### src/rtl/csa_pkg.sv
// csa_pkg: shared state encoding, width helpers and default parameters for the CSA resolve accumulator
package csa_pkg;
    typedef enum logic [1:0] {ACC, RES, OUT} state_t;
    localparam int W_DEF     = 4;
    localparam int E_DEF     = 9;
    localparam int MAXB_DEF  = 16;
    localparam int CHUNK_DEF = 6;
    function automatic int aw_of(input int iw, input int maxb);
        return iw + 1 + $clog2(maxb);
    endfunction
    function automatic int nch_of(input int aw, input int chunk);
        return (aw + chunk - 1) / chunk;
    endfunction
endpackage

### src/rtl/csa_resolve_acc_if.sv
// csa_resolve_acc_if: beat input stream and result output stream of the resolve accumulator
interface csa_resolve_acc_if #(
    parameter int IW = 13,
    parameter int AW = 18
);
    logic          in_valid_i;
    logic          in_ready_o;
    logic [IW-1:0] sum_i;
    logic [IW-1:0] cout_i;
    logic          last_i;
    logic          out_valid_o;
    logic          out_ready_i;
    logic [AW-1:0] out_data_o;
    logic          err_o;
    modport master (
        output in_valid_i, sum_i, cout_i, last_i, out_ready_i,
        input  in_ready_o, out_valid_o, out_data_o, err_o
    );
    modport slave (
        input  in_valid_i, sum_i, cout_i, last_i, out_ready_i,
        output in_ready_o, out_valid_o, out_data_o, err_o
    );
endinterface

### src/rtl/csa_resolve_acc_compress.sv
// csa_compress_4to2: two full-adder rows folding four AW-bit operands into a sum/carry pair, top carry dropped
module csa_compress_4to2 #(
    parameter int AW = 18
) (
    input  logic [AW-1:0] a,
    input  logic [AW-1:0] b,
    input  logic [AW-1:0] c,
    input  logic [AW-1:0] d,
    output logic [AW-1:0] s,
    output logic [AW-1:0] cy
);
    logic [AW-1:0] s1;
    logic [AW-1:0] c1;
    logic [AW-2:0] m1;
    logic [AW-2:0] m2;
    assign s1 = a ^ b ^ c;
    assign m1 = (a[AW-2:0] & b[AW-2:0]) | (a[AW-2:0] & c[AW-2:0]) | (b[AW-2:0] & c[AW-2:0]);
    assign c1 = {m1, 1'b0};
    assign s  = s1 ^ c1 ^ d;
    assign m2 = (s1[AW-2:0] & c1[AW-2:0]) | (s1[AW-2:0] & d[AW-2:0]) | (c1[AW-2:0] & d[AW-2:0]);
    assign cy = {m2, 1'b0};
endmodule

### src/rtl/csa_resolve_acc.sv
// csa_resolve_acc: carry-save beat accumulator with chunked ripple resolve; CSA_RES_BEATCHK_EN enables the beat-limit check
module csa_resolve_acc
    import csa_pkg::*;
#(
    parameter int W     = W_DEF,
    parameter int E     = E_DEF,
    parameter int MAXB  = MAXB_DEF,
    parameter int CHUNK = CHUNK_DEF
) (
    input logic              clk,
    input logic              rst_n,
    csa_resolve_acc_if.slave bus
);
    localparam int IW  = W + E;
    localparam int AW  = aw_of(IW, MAXB);
    localparam int NCH = nch_of(AW, CHUNK);
    localparam int KW  = NCH > 1 ? $clog2(NCH) : 1;
    localparam int PW  = NCH * CHUNK;

    state_t          state;
    state_t          state_nx;
    logic [AW-1:0]   acc_s;
    logic [AW-1:0]   acc_c;
    logic [AW-1:0]   cmp_s;
    logic [AW-1:0]   cmp_c;
    logic [PW-1:0]   acc_s_p;
    logic [PW-1:0]   acc_c_p;
    logic [KW-1:0]   k;
    logic            rc;
    logic [PW-1:0]   res;
    logic [CHUNK:0]  ch_sum;
    logic            fire;
    logic            hs;
    logic            done;
    logic            force_last;
    logic            err;

    assign fire = bus.in_valid_i & bus.in_ready_o;
    assign hs   = (state == OUT) & bus.out_ready_i;
    assign done = (state == RES) && (k == KW'(NCH - 1));

    assign bus.in_ready_o  = state == ACC;
    assign bus.out_valid_o = state == OUT;
    assign bus.out_data_o  = res[AW-1:0];
    assign bus.err_o       = err;

    csa_compress_4to2 #(.AW(AW)) u_cmp (
        .a  (acc_s),
        .b  (acc_c),
        .c  (AW'(bus.sum_i)),
        .d  (AW'(bus.cout_i)),
        .s  (cmp_s),
        .cy (cmp_c)
    );

    // Padding to whole chunks lets the last chunk read zeros above AW-1.
    assign acc_s_p = PW'(acc_s);
    assign acc_c_p = PW'(acc_c);

    // Current chunk of acc_s + acc_c plus the carry rippled from the previous chunk.
    always_comb begin
        ch_sum = {1'b0, acc_s_p[int'(k)*CHUNK +: CHUNK]} + {1'b0, acc_c_p[int'(k)*CHUNK +: CHUNK]} + (CHUNK+1)'(rc);
    end

    // Next state: a last (or forced-last) beat starts resolve, NCH chunks later the result is offered.
    always_comb begin
        state_nx = state;
        state_nx = state == ACC ? ((fire && (bus.last_i || force_last)) ? RES : ACC)
                 : state == RES ? (done ? OUT : RES)
                 : (bus.out_ready_i ? ACC : OUT);
    end

    // State, carry-save accumulators, chunk index, ripple carry and result register.
    always_ff @(posedge clk or negedge rst_n) begin
        if (!rst_n) begin
            state <= ACC;
            acc_s <= '0;
            acc_c <= '0;
            k     <= '0;
            rc    <= 1'b0;
            res   <= '0;
        end else begin
            state <= state_nx;
            if (fire) begin
                acc_s <= cmp_s;
                acc_c <= cmp_c;
            end
            if (state == RES) begin
                res[int'(k)*CHUNK +: CHUNK] <= ch_sum[CHUNK-1:0];
                rc <= ch_sum[CHUNK];
                k  <= k + 1'b1;
            end else begin
                rc <= 1'b0;
                k  <= '0;
            end
            if (hs) begin
                acc_s <= '0;
                acc_c <= '0;
            end
        end
    end

`ifdef CSA_RES_BEATCHK_EN
    localparam int CW = MAXB > 1 ? $clog2(MAXB) : 1;
    logic [CW-1:0] cnt;
    assign force_last = cnt == CW'(MAXB - 1);

    // Beat counter; the MAXB-th beat without last is forced to end the transaction and flags err.
    always_ff @(posedge clk or negedge rst_n) begin
        if (!rst_n) begin
            cnt <= '0;
            err <= 1'b0;
        end else if (hs) begin
            cnt <= '0;
            err <= 1'b0;
        end else if (fire) begin
            cnt <= cnt + 1'b1;
            if (force_last && !bus.last_i) err <= 1'b1;
        end
    end
`else
    assign force_last = 1'b0;
    assign err        = 1'b0;
`endif
endmodule

### src/flat_wrapper.sv
// flat-port wrapper written by rule: the top's interface ports become plain ports
module csa_resolve_acc_flat import csa_pkg::*;
#(
    parameter int W     = W_DEF,
    parameter int E     = E_DEF,
    parameter int MAXB  = MAXB_DEF,
    parameter int CHUNK = CHUNK_DEF
)
  (clk, rst_n, bus_in_valid_i, bus_sum_i, bus_cout_i, bus_last_i, bus_out_ready_i, bus_in_ready_o, bus_out_valid_o, bus_out_data_o, bus_err_o);
  csa_resolve_acc_if #(.IW(13), .AW(18)) bus_i ();
  input logic clk;
  input logic rst_n;
  input wire logic [$bits(bus_i.in_valid_i)-1:0] bus_in_valid_i;
  input wire logic [$bits(bus_i.sum_i)-1:0] bus_sum_i;
  input wire logic [$bits(bus_i.cout_i)-1:0] bus_cout_i;
  input wire logic [$bits(bus_i.last_i)-1:0] bus_last_i;
  input wire logic [$bits(bus_i.out_ready_i)-1:0] bus_out_ready_i;
  output wire logic [$bits(bus_i.in_ready_o)-1:0] bus_in_ready_o;
  output wire logic [$bits(bus_i.out_valid_o)-1:0] bus_out_valid_o;
  output wire logic [$bits(bus_i.out_data_o)-1:0] bus_out_data_o;
  output wire logic [$bits(bus_i.err_o)-1:0] bus_err_o;
  assign bus_i.in_valid_i = bus_in_valid_i;
  assign bus_i.sum_i = bus_sum_i;
  assign bus_i.cout_i = bus_cout_i;
  assign bus_i.last_i = bus_last_i;
  assign bus_i.out_ready_i = bus_out_ready_i;
  assign bus_in_ready_o = bus_i.in_ready_o;
  assign bus_out_valid_o = bus_i.out_valid_o;
  assign bus_out_data_o = bus_i.out_data_o;
  assign bus_err_o = bus_i.err_o;
  csa_resolve_acc #(.W(W), .E(E), .MAXB(MAXB), .CHUNK(CHUNK)) u_core (.clk(clk), .rst_n(rst_n), .bus(bus_i));
endmodule
### config.mk
export PLATFORM = ihp-sg13g2
export DESIGN_NAME = csa_resolve_acc_flat
export DESIGN_NICKNAME = d
export VERILOG_FILES = /design/src/rtl/csa_pkg.sv /design/src/rtl/csa_resolve_acc_if.sv /design/src/rtl/csa_resolve_acc_compress.sv /design/src/rtl/csa_resolve_acc.sv /design/src/flat_wrapper.sv
export SDC_FILE = /design/constraint.sdc
export NUM_CORES = 1
export LEC_CHECK = 0
export BUFFER_PORTS_ARGS = -buffer_cell sg13g2_buf_2
export CELL_PAD_IN_SITES_DETAIL_PLACEMENT = 1
export CELL_PAD_IN_SITES_GLOBAL_PLACEMENT = 1
export CORE_ASPECT_RATIO = 0.9
export CORE_MARGIN = 25
export CORE_UTILIZATION = 25
export DETAILED_ROUTE_END_ITERATION = 8
export GPL_ROUTABILITY_DRIVEN = 0
export PLACE_DENSITY_LB_ADDON = 0.1
export SLEW_MARGIN = 15
export SYNTH_ARGS = -nofsm -noshare
export SYNTH_HDL_FRONTEND = slang
export SYNTH_HIERARCHICAL = 1
export SYNTH_SLANG_ARGS = --single-unit
export TNS_END_PERCENT = 5
### constraint.sdc
create_clock -name clk -period 2.7 [get_ports clk]
set_input_delay 0.135 -clock clk [delete_from_list [all_inputs] [get_ports clk]]
set_output_delay 0.135 -clock clk [all_outputs]
set_load 0.01 [all_outputs]
==> metrics, run 1 <==
status=complete, but fails checks; violated checks=fanout limit; commonest cells in the netlist=a21oi_1, dfrbpq_1, a22oi_1; DR iter-0 viols=between 200 and 250; critical path, cell by cell=buf_1, nor2b_2, buf_1, a22oi_1, a221oi_1, a221oi_1, buf_1, and2_1, nor3_2, a21oi_1; Final setup viols=0; CTS sink cnt=59; Final Hold Fails=0; Tcrit/Tclk final=0.765; max-fanout violation count=1; I/O Buffers=50; Post-Synthesis Cells=between 400 and 500; DRC viols=0; initial core utilization=0.259; flop2flop setup slack=640 ps; Worst IR Drop VDD=around 4800 µV; Synth area leader=dfrbpq_1; post-DR wirelength/cell=about 29 µm; final core area utilization=0.308; sequential cell area fraction in the yosys report=0.387; post-route ant nets=0; reg-to-reg startpoint=u_core/k[1]$_DFF_PN0_; CTS max path bufs=2; Skew-Pair Late Insertion Delay=~300 ps; P&R area growth vs syn=18.8%; Hold EP=u_core/state[0]$_DFF_PN0_; power per standard cell area=about 620 nW/µm²; Core ar.=28800 µm²; PnR worst setup slack=between 600 and 700 ps; Crit. End Element=register; slowest stage delay, CP=between 300 and 400 ps; ys flop type=dfrbpq_1; grt total ovfl=0; crit path time final=2060 ps; pre-CTS setup slack=634 ps; Final nets=629; clk slew on worst S/H paths=around 30 ps; Synth Area per Inst=15.1 µm²; final worst clock skew=13.3 ps; CP max FO=8; TritonCTS clock tree=done; RSZ-0062 raised after global routing=no; hold depth=3; FF-to-FF path depth=10; Slew Viols, Final=0; setup TNS=0 ps; CP Class=reg2reg; vias=roughly 3800; Critical R2R Capture=u_core/bus.out_data_o[11]$_DFFE_PN0P_; Worst path most repeated cell=buf_1; Die H=214 µm; largest net degree at the start of global routing=17; Worst path slowest cell=a221oi_1; Worst Setup Start Kind=register; final wirelength=17700 µm; Reg area=2890 µm²; area occupied by multi-input gates=between 4000 and 5000 µm²; Crit path required time=2870 ps; # rows=42; hold path start=bus_last_i; top post-synthesis cells by area=dfrbpq_1, xnor2_1, a21oi_1; post-synth top area share=0.387; Pre-antenna DRT Iters=4; Arrival @ worst endpoint=2230 ps; H-Tree Depth=4; initial antenna violation count=0; total power=5.51 mW; DPL Wire Length=14300 µm; total die area=49700 µm²; CTS Root Cell=buf_8; most numerous cell in the Yosys netlist=a21oi_1; Fin Hold WS=between 30 and 40 ps; Slew Limit Headroom=0.855; number of synthesized register bits=59; CTS resizes=0; Cell Area, Synth=7460 µm²; worst min path class=in2reg; share of layout cells above drive strength 1=0.118; I/O Pins=52; leakage power total=1240 nW; Synth Warn #=5; Setup Fix Bufs, Post-CTS=0; post-synthesis cell type count=30; Die Wd=232 µm; TritonCTS Buffers=17; # Taps=0; Worst Max-Slew Pin Slew=364 ps; n_diodes=0; Total GRT Usage=0.0483; via/cell ratio=roughly 6.3; first-pass GRT wire length=27300 µm; vias in the first global route=slightly above 4000; MaxCap Viol Count=0; fillers=2118; fmax=roughly 480 MHz; hold buffers post-CTS=1
==> worst max path at each step <==
stage | startpoint | endpoint | slack (ps) | cells past startpoint
after detailed placement | u_core/k[1]$_DFF_PN0_ | u_core/bus.out_data_o[11]$_DFFE_PN0P_ | 630 | 10
after floorplan | u_core/k[1]$_DFF_PN0_ | u_core/bus.out_data_o[11]$_DFFE_PN0P_ | 1300 | 9
after global placement | u_core/k[1]$_DFF_PN0_ | u_core/bus.out_data_o[11]$_DFFE_PN0P_ | 760 | 10
after CTS | u_core/k[1]$_DFF_PN0_ | u_core/bus.out_data_o[11]$_DFFE_PN0P_ | 630 | 10
final | u_core/k[1]$_DFF_PN0_ | u_core/bus.out_data_o[11]$_DFFE_PN0P_ | 640 | 10
after global routing | u_core/k[1]$_DFF_PN0_ | u_core/bus.out_data_o[11]$_DFFE_PN0P_ | 420 | 10
==> cell families after synthesis <==
family | synth area share
other | 0.00195
buffers and inverters | 0.0491
AND/OR/NAND/NOR | 0.175
multiplexers | 0.0365
flip-flops | 0.387
AO/OA/AOI/OAI | 0.222
XOR/XNOR | 0.128
==> critical path: cells and delay by family (launching register included) <==
kind            cells  cell delay, ps
compound gates      4             730
buf+inv             3             600
flops               1             190
simple gates        3             430
==> layer usage <==
layer / global-route usage / vias to the layer above / routed length [µm]
Metal5: 0 / - / 0
Metal4: 0 / 0 / 185
Metal2: 0.113 / 1752 / 9110
Metal1: - / 2001 / -
Metal3: 0.0831 / 35 / 8390
==> power breakdown <==
| part | total, mW | internal [mW] | switching [mW] |
|---|---|---|---|
| logic | 2.16 | 0.963 | 1.20 |
| registers | 2.12 | 1.76 | 0.365 |
| clock network | 1.23 | 0.890 | 0.335 |
==> cell usage in the layout (no fill, tap or decap), types with 3 or more instances in the layout <==
cell       n
a21oi_1   63
a221oi_1  20
a22oi_1   49
and2_1    22
and3_1    16
buf_1     28
buf_16    16
buf_2     50
dfrbpq_1  59
inv_1     31
mux2_1    15
nand2_1   47
nand3_1    5
nand4_1    7
nor2_1    18
nor2b_1    3
nor3_1     6
o21ai_1   26
or2_1     16
tielo     27
xnor2_1   45
xor2_1    21
==> flip-flops by register name (all words and copies together), names as in the netlist <==
signal and cells:
u_core/state 2, u_core/rc 1, u_core/acc_c 18, u_core/k 2, u_core/bus.out_data_o 18, u_core/acc_s 18
==> area by class of cell <==
| class | count | share of cell area |
|---|---|---|
| multi-input cells | 388 | 0.473 |
| flip-flops and latches | 59 | 0.326 |
| clock buffers | 17 | 0.0845 |
| repair buffers | 79 | 0.0759 |
| tie cells | 27 | 0.0221 |
| inverters | 26 | 0.0160 |
| clock inverters | 5 | 0.00307 |
==> per-stage QoR <==
step / cells / area, µm²
2_1_floorplan: 519 / 7640
3_3_place_gp: 578 / 8080
3_5_place_dp: 578 / 8080
4_1_cts: 601 / 8870
5_1_grt: 601 / 8870
6_report: 601 / 8870
Note: power is estimated with default switching activity, not from simulation.
==> run 2: changes to the inputs <==
clock period = 1.9 ns   (was 2.7 ns; I/O delays follow)
==> run 2 against run 1 <==
Clock-buffer cell count stayed put. Clock power grew 42%. Largest cell class unchanged. The run still ends with fanout limit unresolved. Highest routed layer unchanged. Final area up 1.4%. Sequential cell count did not move. Largest power group unchanged.
==> metrics, run 2 (same netlist as run 1, synthesis figures left out) <==
TritonCTS clock tree=done (unchanged); Die H=214 µm (unchanged); vias=3886 (was 3788); critical path, cell by cell=buf_1, mux2_1, a22oi_1, or2_2, a21o_1, a22oi_1, nor3_2, a21oi_1 (was buf_1, nor2b_2, buf_1, a22oi_1, a221oi_1, a221oi_1, buf_1, and2_1, nor3_2, a21oi_1); Worst path slowest cell=dfrbpq_1 (was a221oi_1); Fin Hold WS=49.7 ps (was 34.2 ps); Die Wd=232 µm (unchanged); CP Class=reg2reg (unchanged); P_sw=2.71 mW (was 1.90 mW); Arrival @ worst endpoint=1930 ps (was 2230 ps); Final Hold Fails=0 (unchanged); # rows=42 (unchanged); initial antenna violation count=0 (unchanged); clk slew on worst S/H paths=30 ps (about the same); TritonCTS Buffers=17 (unchanged); Core ar.=28800 µm² (unchanged); RSZ-0062 raised after global routing=no (unchanged); clock share of power=0.222 (was 0.223); Skew-Pair Late Insertion Delay=300 ps (about the same); Reg area=2890 µm² (unchanged); violated checks=fanout limit (unchanged); largest net degree at the start of global routing=17 (unchanged); DPL Wire Length=14500 µm (was 14300 µm); PnR worst setup slack=149 ps (was 635 ps); fillers=2117 (was 2118); max-fanout violation count=1 (unchanged); grt total ovfl=0 (unchanged); post-DR wirelength/cell=29.6 µm (was 29.4 µm); area occupied by multi-input gates=4190 µm² (unchanged); Final nets=640 (was 629); commonest non-fill, non-tap cell in the layout=a21oi_1 (unchanged); Slew Limit Headroom=0.823 (was 0.855); P&R area growth vs syn=20.5% (was 18.8%); DRC viols=0 (unchanged); flop2flop setup slack=150 ps (was 640 ps); initial core utilization=0.259 (unchanged); crit path time final=1750 ps (was 2060 ps); pre-CTS setup slack=145 ps (was 634 ps); internal power=5.19 mW (was 3.61 mW); # Taps=0 (unchanged); power per standard cell area=878 nW/µm² (was 621 nW/µm²); Crit path required time=2080 ps (was 2870 ps); Crit. End Element=register (unchanged); Final setup viols=0 (unchanged); FF-to-FF path depth=8 (was 10); CTS sink cnt=59 (unchanged); H-Tree Depth=4 (unchanged); leakage power total=1230 nW (was 1240 nW); post-placement cell count=585 (was 578); Sw Share=0.343 (was 0.344); Worst Setup Start Kind=register (unchanged); register share of total power=0.384 (was 0.386); I/O Buffers=50 (unchanged); status=complete, but fails checks (unchanged); final worst clock skew=6.96 ps (was 13.3 ps); fmax=571 MHz (was 484 MHz); DR iter-0 viols=152 (was 214); Total GRT Usage=0.0493 (was 0.0483); Worst IR Drop VDD=18600 µV (was 4820 µV); CP max FO=8 (unchanged); n_diodes=0 (unchanged); total power=7.90 mW (was 5.51 mW); vias in the first global route=4118 (was 4040); most frequent cells in the layout=a21oi_1, dfrbpq_1, buf_2 (unchanged); Worst Max-Slew Pin Slew=443 ps (was 364 ps); Critical R2R Capture=u_core/bus.out_data_o[11]$_DFFE_PN0P_ (unchanged); setup TNS=0 ps (unchanged); post-route ant nets=0 (unchanged); share of layout cells above drive strength 1=0.126 (was 0.118); reg-to-reg startpoint=u_core/k[1]$_DFF_PN0_ (unchanged); final wirelength=18100 µm (was 17700 µm); MaxCap Viol Count=0 (unchanged); Tcrit/Tclk final=0.922 (was 0.765); Pre-antenna DRT Iters=4 (unchanged); power share of the combinational group=0.395 (was 0.392); Final Non-Filler Cells=612 (was 601); worst min path class=in2async (was in2reg); Slew Viols, Final=0 (unchanged); first-pass GRT wire length=28000 µm (was 27300 µm); via/cell ratio=6.35 (was 6.30); slowest stage delay, CP=310 ps (was 330 ps); Worst path most repeated cell=a22oi_1 (was buf_1); total die area=49700 µm² (unchanged); CTS Root Cell=buf_8 (unchanged); CTS max path bufs=2 (unchanged); I/O Pins=52 (unchanged)
run 2: cell type report:
type                       count  share of cell area
clock inverter                 5             0.00303
clock buffer                  17              0.0833
inverter                      26              0.0157
multi-input combinational    388               0.466
tie                           27              0.0218
timing repair buffer          90              0.0886
sequential                    59               0.321
run 2: worst max path at each step:
| stage | to | from |
|---|---|---|
| 2_1_floorplan | u_core/bus.out_data_o[11]$_DFFE_PN0P_ | u_core/k[1]$_DFF_PN0_ |
| 3_3_place_gp | u_core/rc$_DFF_PN0_ | u_core/k[1]$_DFF_PN0_ |
| 3_5_place_dp | u_core/bus.out_data_o[11]$_DFFE_PN0P_ | u_core/k[1]$_DFF_PN0_ |
| 4_1_cts | u_core/bus.out_data_o[11]$_DFFE_PN0P_ | u_core/k[1]$_DFF_PN0_ |
| 5_1_grt | u_core/rc$_DFF_PN0_ | u_core/k[1]$_DFF_PN0_ |
| 6_report | u_core/bus.out_data_o[11]$_DFFE_PN0P_ | u_core/k[1]$_DFF_PN0_ |
run 2: power groups by stage:
stage	clock [mW]	sequential, mW	combinational, mW
after floorplan	0	2.88	2.35
after global placement	0	3.06	3.05
after detailed placement	0	3.07	3.12
after CTS	1.78	3.05	3.15
after global routing	1.83	3.13	3.51
final	1.75	3.03	3.12
run 2: worst max-delay path, delay by kind of cell (launching register included):
| kind | cells | cell delay [ps] |
|---|---|---|
| buf+inv | 1 | 240 |
| compound gates | 4 | 540 |
| flops | 1 | 310 |
| mux | 1 | 210 |
| simple gates | 2 | 340 |
run 2: metrics by stage:
stage / util / cell area, µm²
final: 0.312 / 8990
after global routing: 0.312 / 8990
after floorplan: - / 7640
after CTS: 0.312 / 8980
after detailed placement: 0.283 / 8150
after global placement: 0.283 / 8150
run 2: timing repair:
item,in CTS,in global routing
hold buffers,3,0
endpoints found under the hold margin,2,0
endpoints found under the setup margin,0,4
resized for setup,0,0
setup buffers,0,2
run 2: per-layer routing:
layer,routed length [µm],track usage,up-vias
Metal2,9440,0.116,1832
Metal1,-,-,2025
Metal4,107,0,0
Metal5,0,0,-
Metal3,8560,0.0848,29
==> run 3: changes to the inputs <==
GPL_TIMING_DRIVEN = 0   (was not set)
clock period = 2.03 ns   (was 1.9 ns; I/O delays follow)
==> run 3 against run 2 <==
The run still ends with fanout limit unresolved. Critical path type unchanged. Largest cell class unchanged. Register-to-register slack improved by 90 ps. Critical path depth rose by 3. Via count rose by 0.33%. Global-route usage rose by 0.25 points. Wire length rose by 5.6%. Combinational power fell by 4%. Clock skew fell by 3.2 ps. First-iteration DRC count rose by 2.6%. Utilization rose by 0.42 points. Critical endpoint unchanged. Sequential share of layout area fell by 0.43 points.
==> metrics, run 3 (same netlist as run 1, synthesis figures left out) <==
Die Wd=232 µm (unchanged); pre-CTS setup slack=115 ps (was 145 ps); Arrival @ worst endpoint=1960 ps (was 1930 ps); Worst Max-Slew Pin Slew=349 ps (was 443 ps); P&R area growth vs syn=22.1% (was 20.5%); I/O Pins=52 (unchanged); Hold EP=u_core/acc_c[1]$_DFFE_PN0P_; hold path start=bus_cout_i[0]; initial antenna violation count=0 (unchanged); via/cell ratio=6.29 (was 6.35); Setup Fix Bufs, Post-CTS=0 (unchanged); clk slew on worst S/H paths=30 ps (about the same); status=complete, but fails checks (unchanged); Crit path required time=2200 ps (was 2080 ps); max-fanout violation count=1 (unchanged); Total GRT Usage=0.0518 (was 0.0493); Tcrit/Tclk final=0.884 (was 0.922); setup TNS=0 ps (unchanged); post-route ant nets=0 (unchanged); CTS Root Cell=buf_8 (unchanged); final worst clock skew=3.76 ps (was 6.96 ps); Crit. End Element=register (unchanged); power per standard cell area=818 nW/µm² (was 878 nW/µm²); initial core utilization=0.259 (unchanged); commonest non-fill, non-tap cell in the layout=a21oi_1 (unchanged); hold depth=4; TritonCTS Buffers=17 (unchanged); violated checks=fanout limit (unchanged); vias=3899 (was 3886); crit path time final=1790 ps (was 1750 ps); flop2flop setup slack=240 ps (was 150 ps); # Taps=0 (unchanged); worst min path class=in2reg (was in2async); Final nets=648 (was 640); Final setup viols=0 (unchanged); fmax=557 MHz (was 571 MHz); DR iter-0 viols=156 (was 152); DPL Wire Length=15300 µm (was 14500 µm); CP Launch Point=u_core/k[1]$_DFF_PN0_ (unchanged); total die area=49700 µm² (unchanged); I/O Buffers=50 (unchanged); Final Hold Fails=0 (unchanged); first-pass GRT wire length=29100 µm (was 28000 µm); most frequent cells in the layout=a21oi_1, dfrbpq_1, buf_2 (unchanged); Die H=214 µm (unchanged); Pre-antenna DRT Iters=4 (unchanged); critical path, cell by cell=buf_16, buf_16, buf_2, mux2_1, a22oi_1, a22oi_1, a221oi_1, buf_4, nor2_1, nor3_2, a21oi_1 (was buf_1, mux2_1, a22oi_1, or2_2, a21o_1, a22oi_1, nor3_2, a21oi_1); Worst Setup Start Kind=register (unchanged); Slew Limit Headroom=0.861 (was 0.823); Critical R2R Capture=u_core/bus.out_data_o[11]$_DFFE_PN0P_ (unchanged); share of layout cells above drive strength 1=0.124 (was 0.126); Worst IR Drop VDD=17000 µV (was 18600 µV); vias in the first global route=4158 (was 4118); # rows=42 (unchanged); Skew-Pair Late Insertion Delay=290 ps (was 300 ps); grt total ovfl=0 (unchanged); FF-to-FF path depth=11 (was 8); CTS sink cnt=59 (unchanged); largest net degree at the start of global routing=17 (unchanged); RSZ-0062 raised after global routing=no (unchanged); CP Class=reg2reg (unchanged); Fin Hold WS=59.8 ps (was 49.7 ps); total power=7.46 mW (was 7.90 mW); final wirelength=19100 µm (was 18100 µm); DRC viols=0 (unchanged); TritonCTS clock tree=done (unchanged); Slew Viols, Final=0 (unchanged); reg-to-reg startpoint=u_core/k[1]$_DFF_PN0_ (unchanged); PnR worst setup slack=236 ps (was 149 ps); slowest stage delay, CP=220 ps (was 310 ps); CTS max path bufs=2 (unchanged); n_diodes=0 (unchanged); MaxCap Viol Count=0 (unchanged); post-DR wirelength/cell=30.9 µm (was 29.6 µm); Core ar.=28800 µm² (unchanged); leakage power total=1230 nW (about the same); H-Tree Depth=4 (unchanged); fillers=2083 (was 2117); Worst path slowest cell=dfrbpq_1 (unchanged); CP max FO=8 (unchanged)
## run 3: changes by cell type in the layout (fill, tap and decap cells not counted)
cell	before	now
buf_1	31	39
buf_16	16	18
buf_2	55	53
buf_4	0	1
buf_8	2	1
## run 3: power breakdown
group	internal (mW)	switching, mW
clock	1.18	0.455
sequential	2.34	0.477
combinational	1.36	1.64
## run 3: worst max path at each step
stage                                                  to  slack (ps)  depth (start not counted)
global route        u_core/bus.out_data_o[11]$_DFFE_PN0P_          70                         10
finish              u_core/bus.out_data_o[11]$_DFFE_PN0P_         240                         11
detailed placement  u_core/bus.out_data_o[11]$_DFFE_PN0P_         110                         11
CTS                 u_core/bus.out_data_o[11]$_DFFE_PN0P_         100                         11
floorplan           u_core/bus.out_data_o[11]$_DFFE_PN0P_         630                          9
global placement              u_core/acc_s[5]$_DFFE_PN0P_         300                          7
## run 3: final cells by class
| type | count | area [µm²] | area share |
|---|---|---|---|
| multi-input cells | 388 | 4190 | 0.460 |
| flip-flops and latches | 59 | 2890 | 0.317 |
| clock buffers | 17 | 749 | 0.0822 |
| repair buffers | 79 | 693 | 0.0761 |
| plain buffers | 19 | 225 | 0.0247 |
| tie cells | 27 | 196 | 0.0215 |
| inverters | 26 | 142 | 0.0155 |
| clock inverters | 5 | 27.2 | 0.00299 |
## run 3: repair_timing
action	4_1_cts	5_1_grt
hold endpoints to repair	2	0
resized for setup	0	1
hold buffers	3	0
endpoints found under the setup margin	0	3
## run 3: routing by layer
| metal | wire (µm) | GRT usage | vias to the layer above |
|---|---|---|---|
| Metal2 | 10300 | 0.128 | 1824 |
| Metal3 | 8620 | 0.0840 | 33 |
| Metal1 | - | - | 2042 |
| Metal5 | 0 | 0 | - |
| Metal4 | 172 | 0 | 0 |
## run 3: through the flow
step                       util  cells  cell area (µm²)
after floorplan               -    519             7640
after global placement    0.281    569             8100
after detailed placement  0.288    595             8290
after CTS                 0.316    620             9110
after global routing      0.316    620             9110
final                     0.316    620             9110
## run 3: worst max-delay path: cells and delay by family (launching register included)
family	cells	cell delay, ps
multiplexers	1	210
flip-flops	1	220
buffers and inverters	4	480
AND/OR/NAND/NOR	2	200
AO/OA/AOI/OAI	4	560
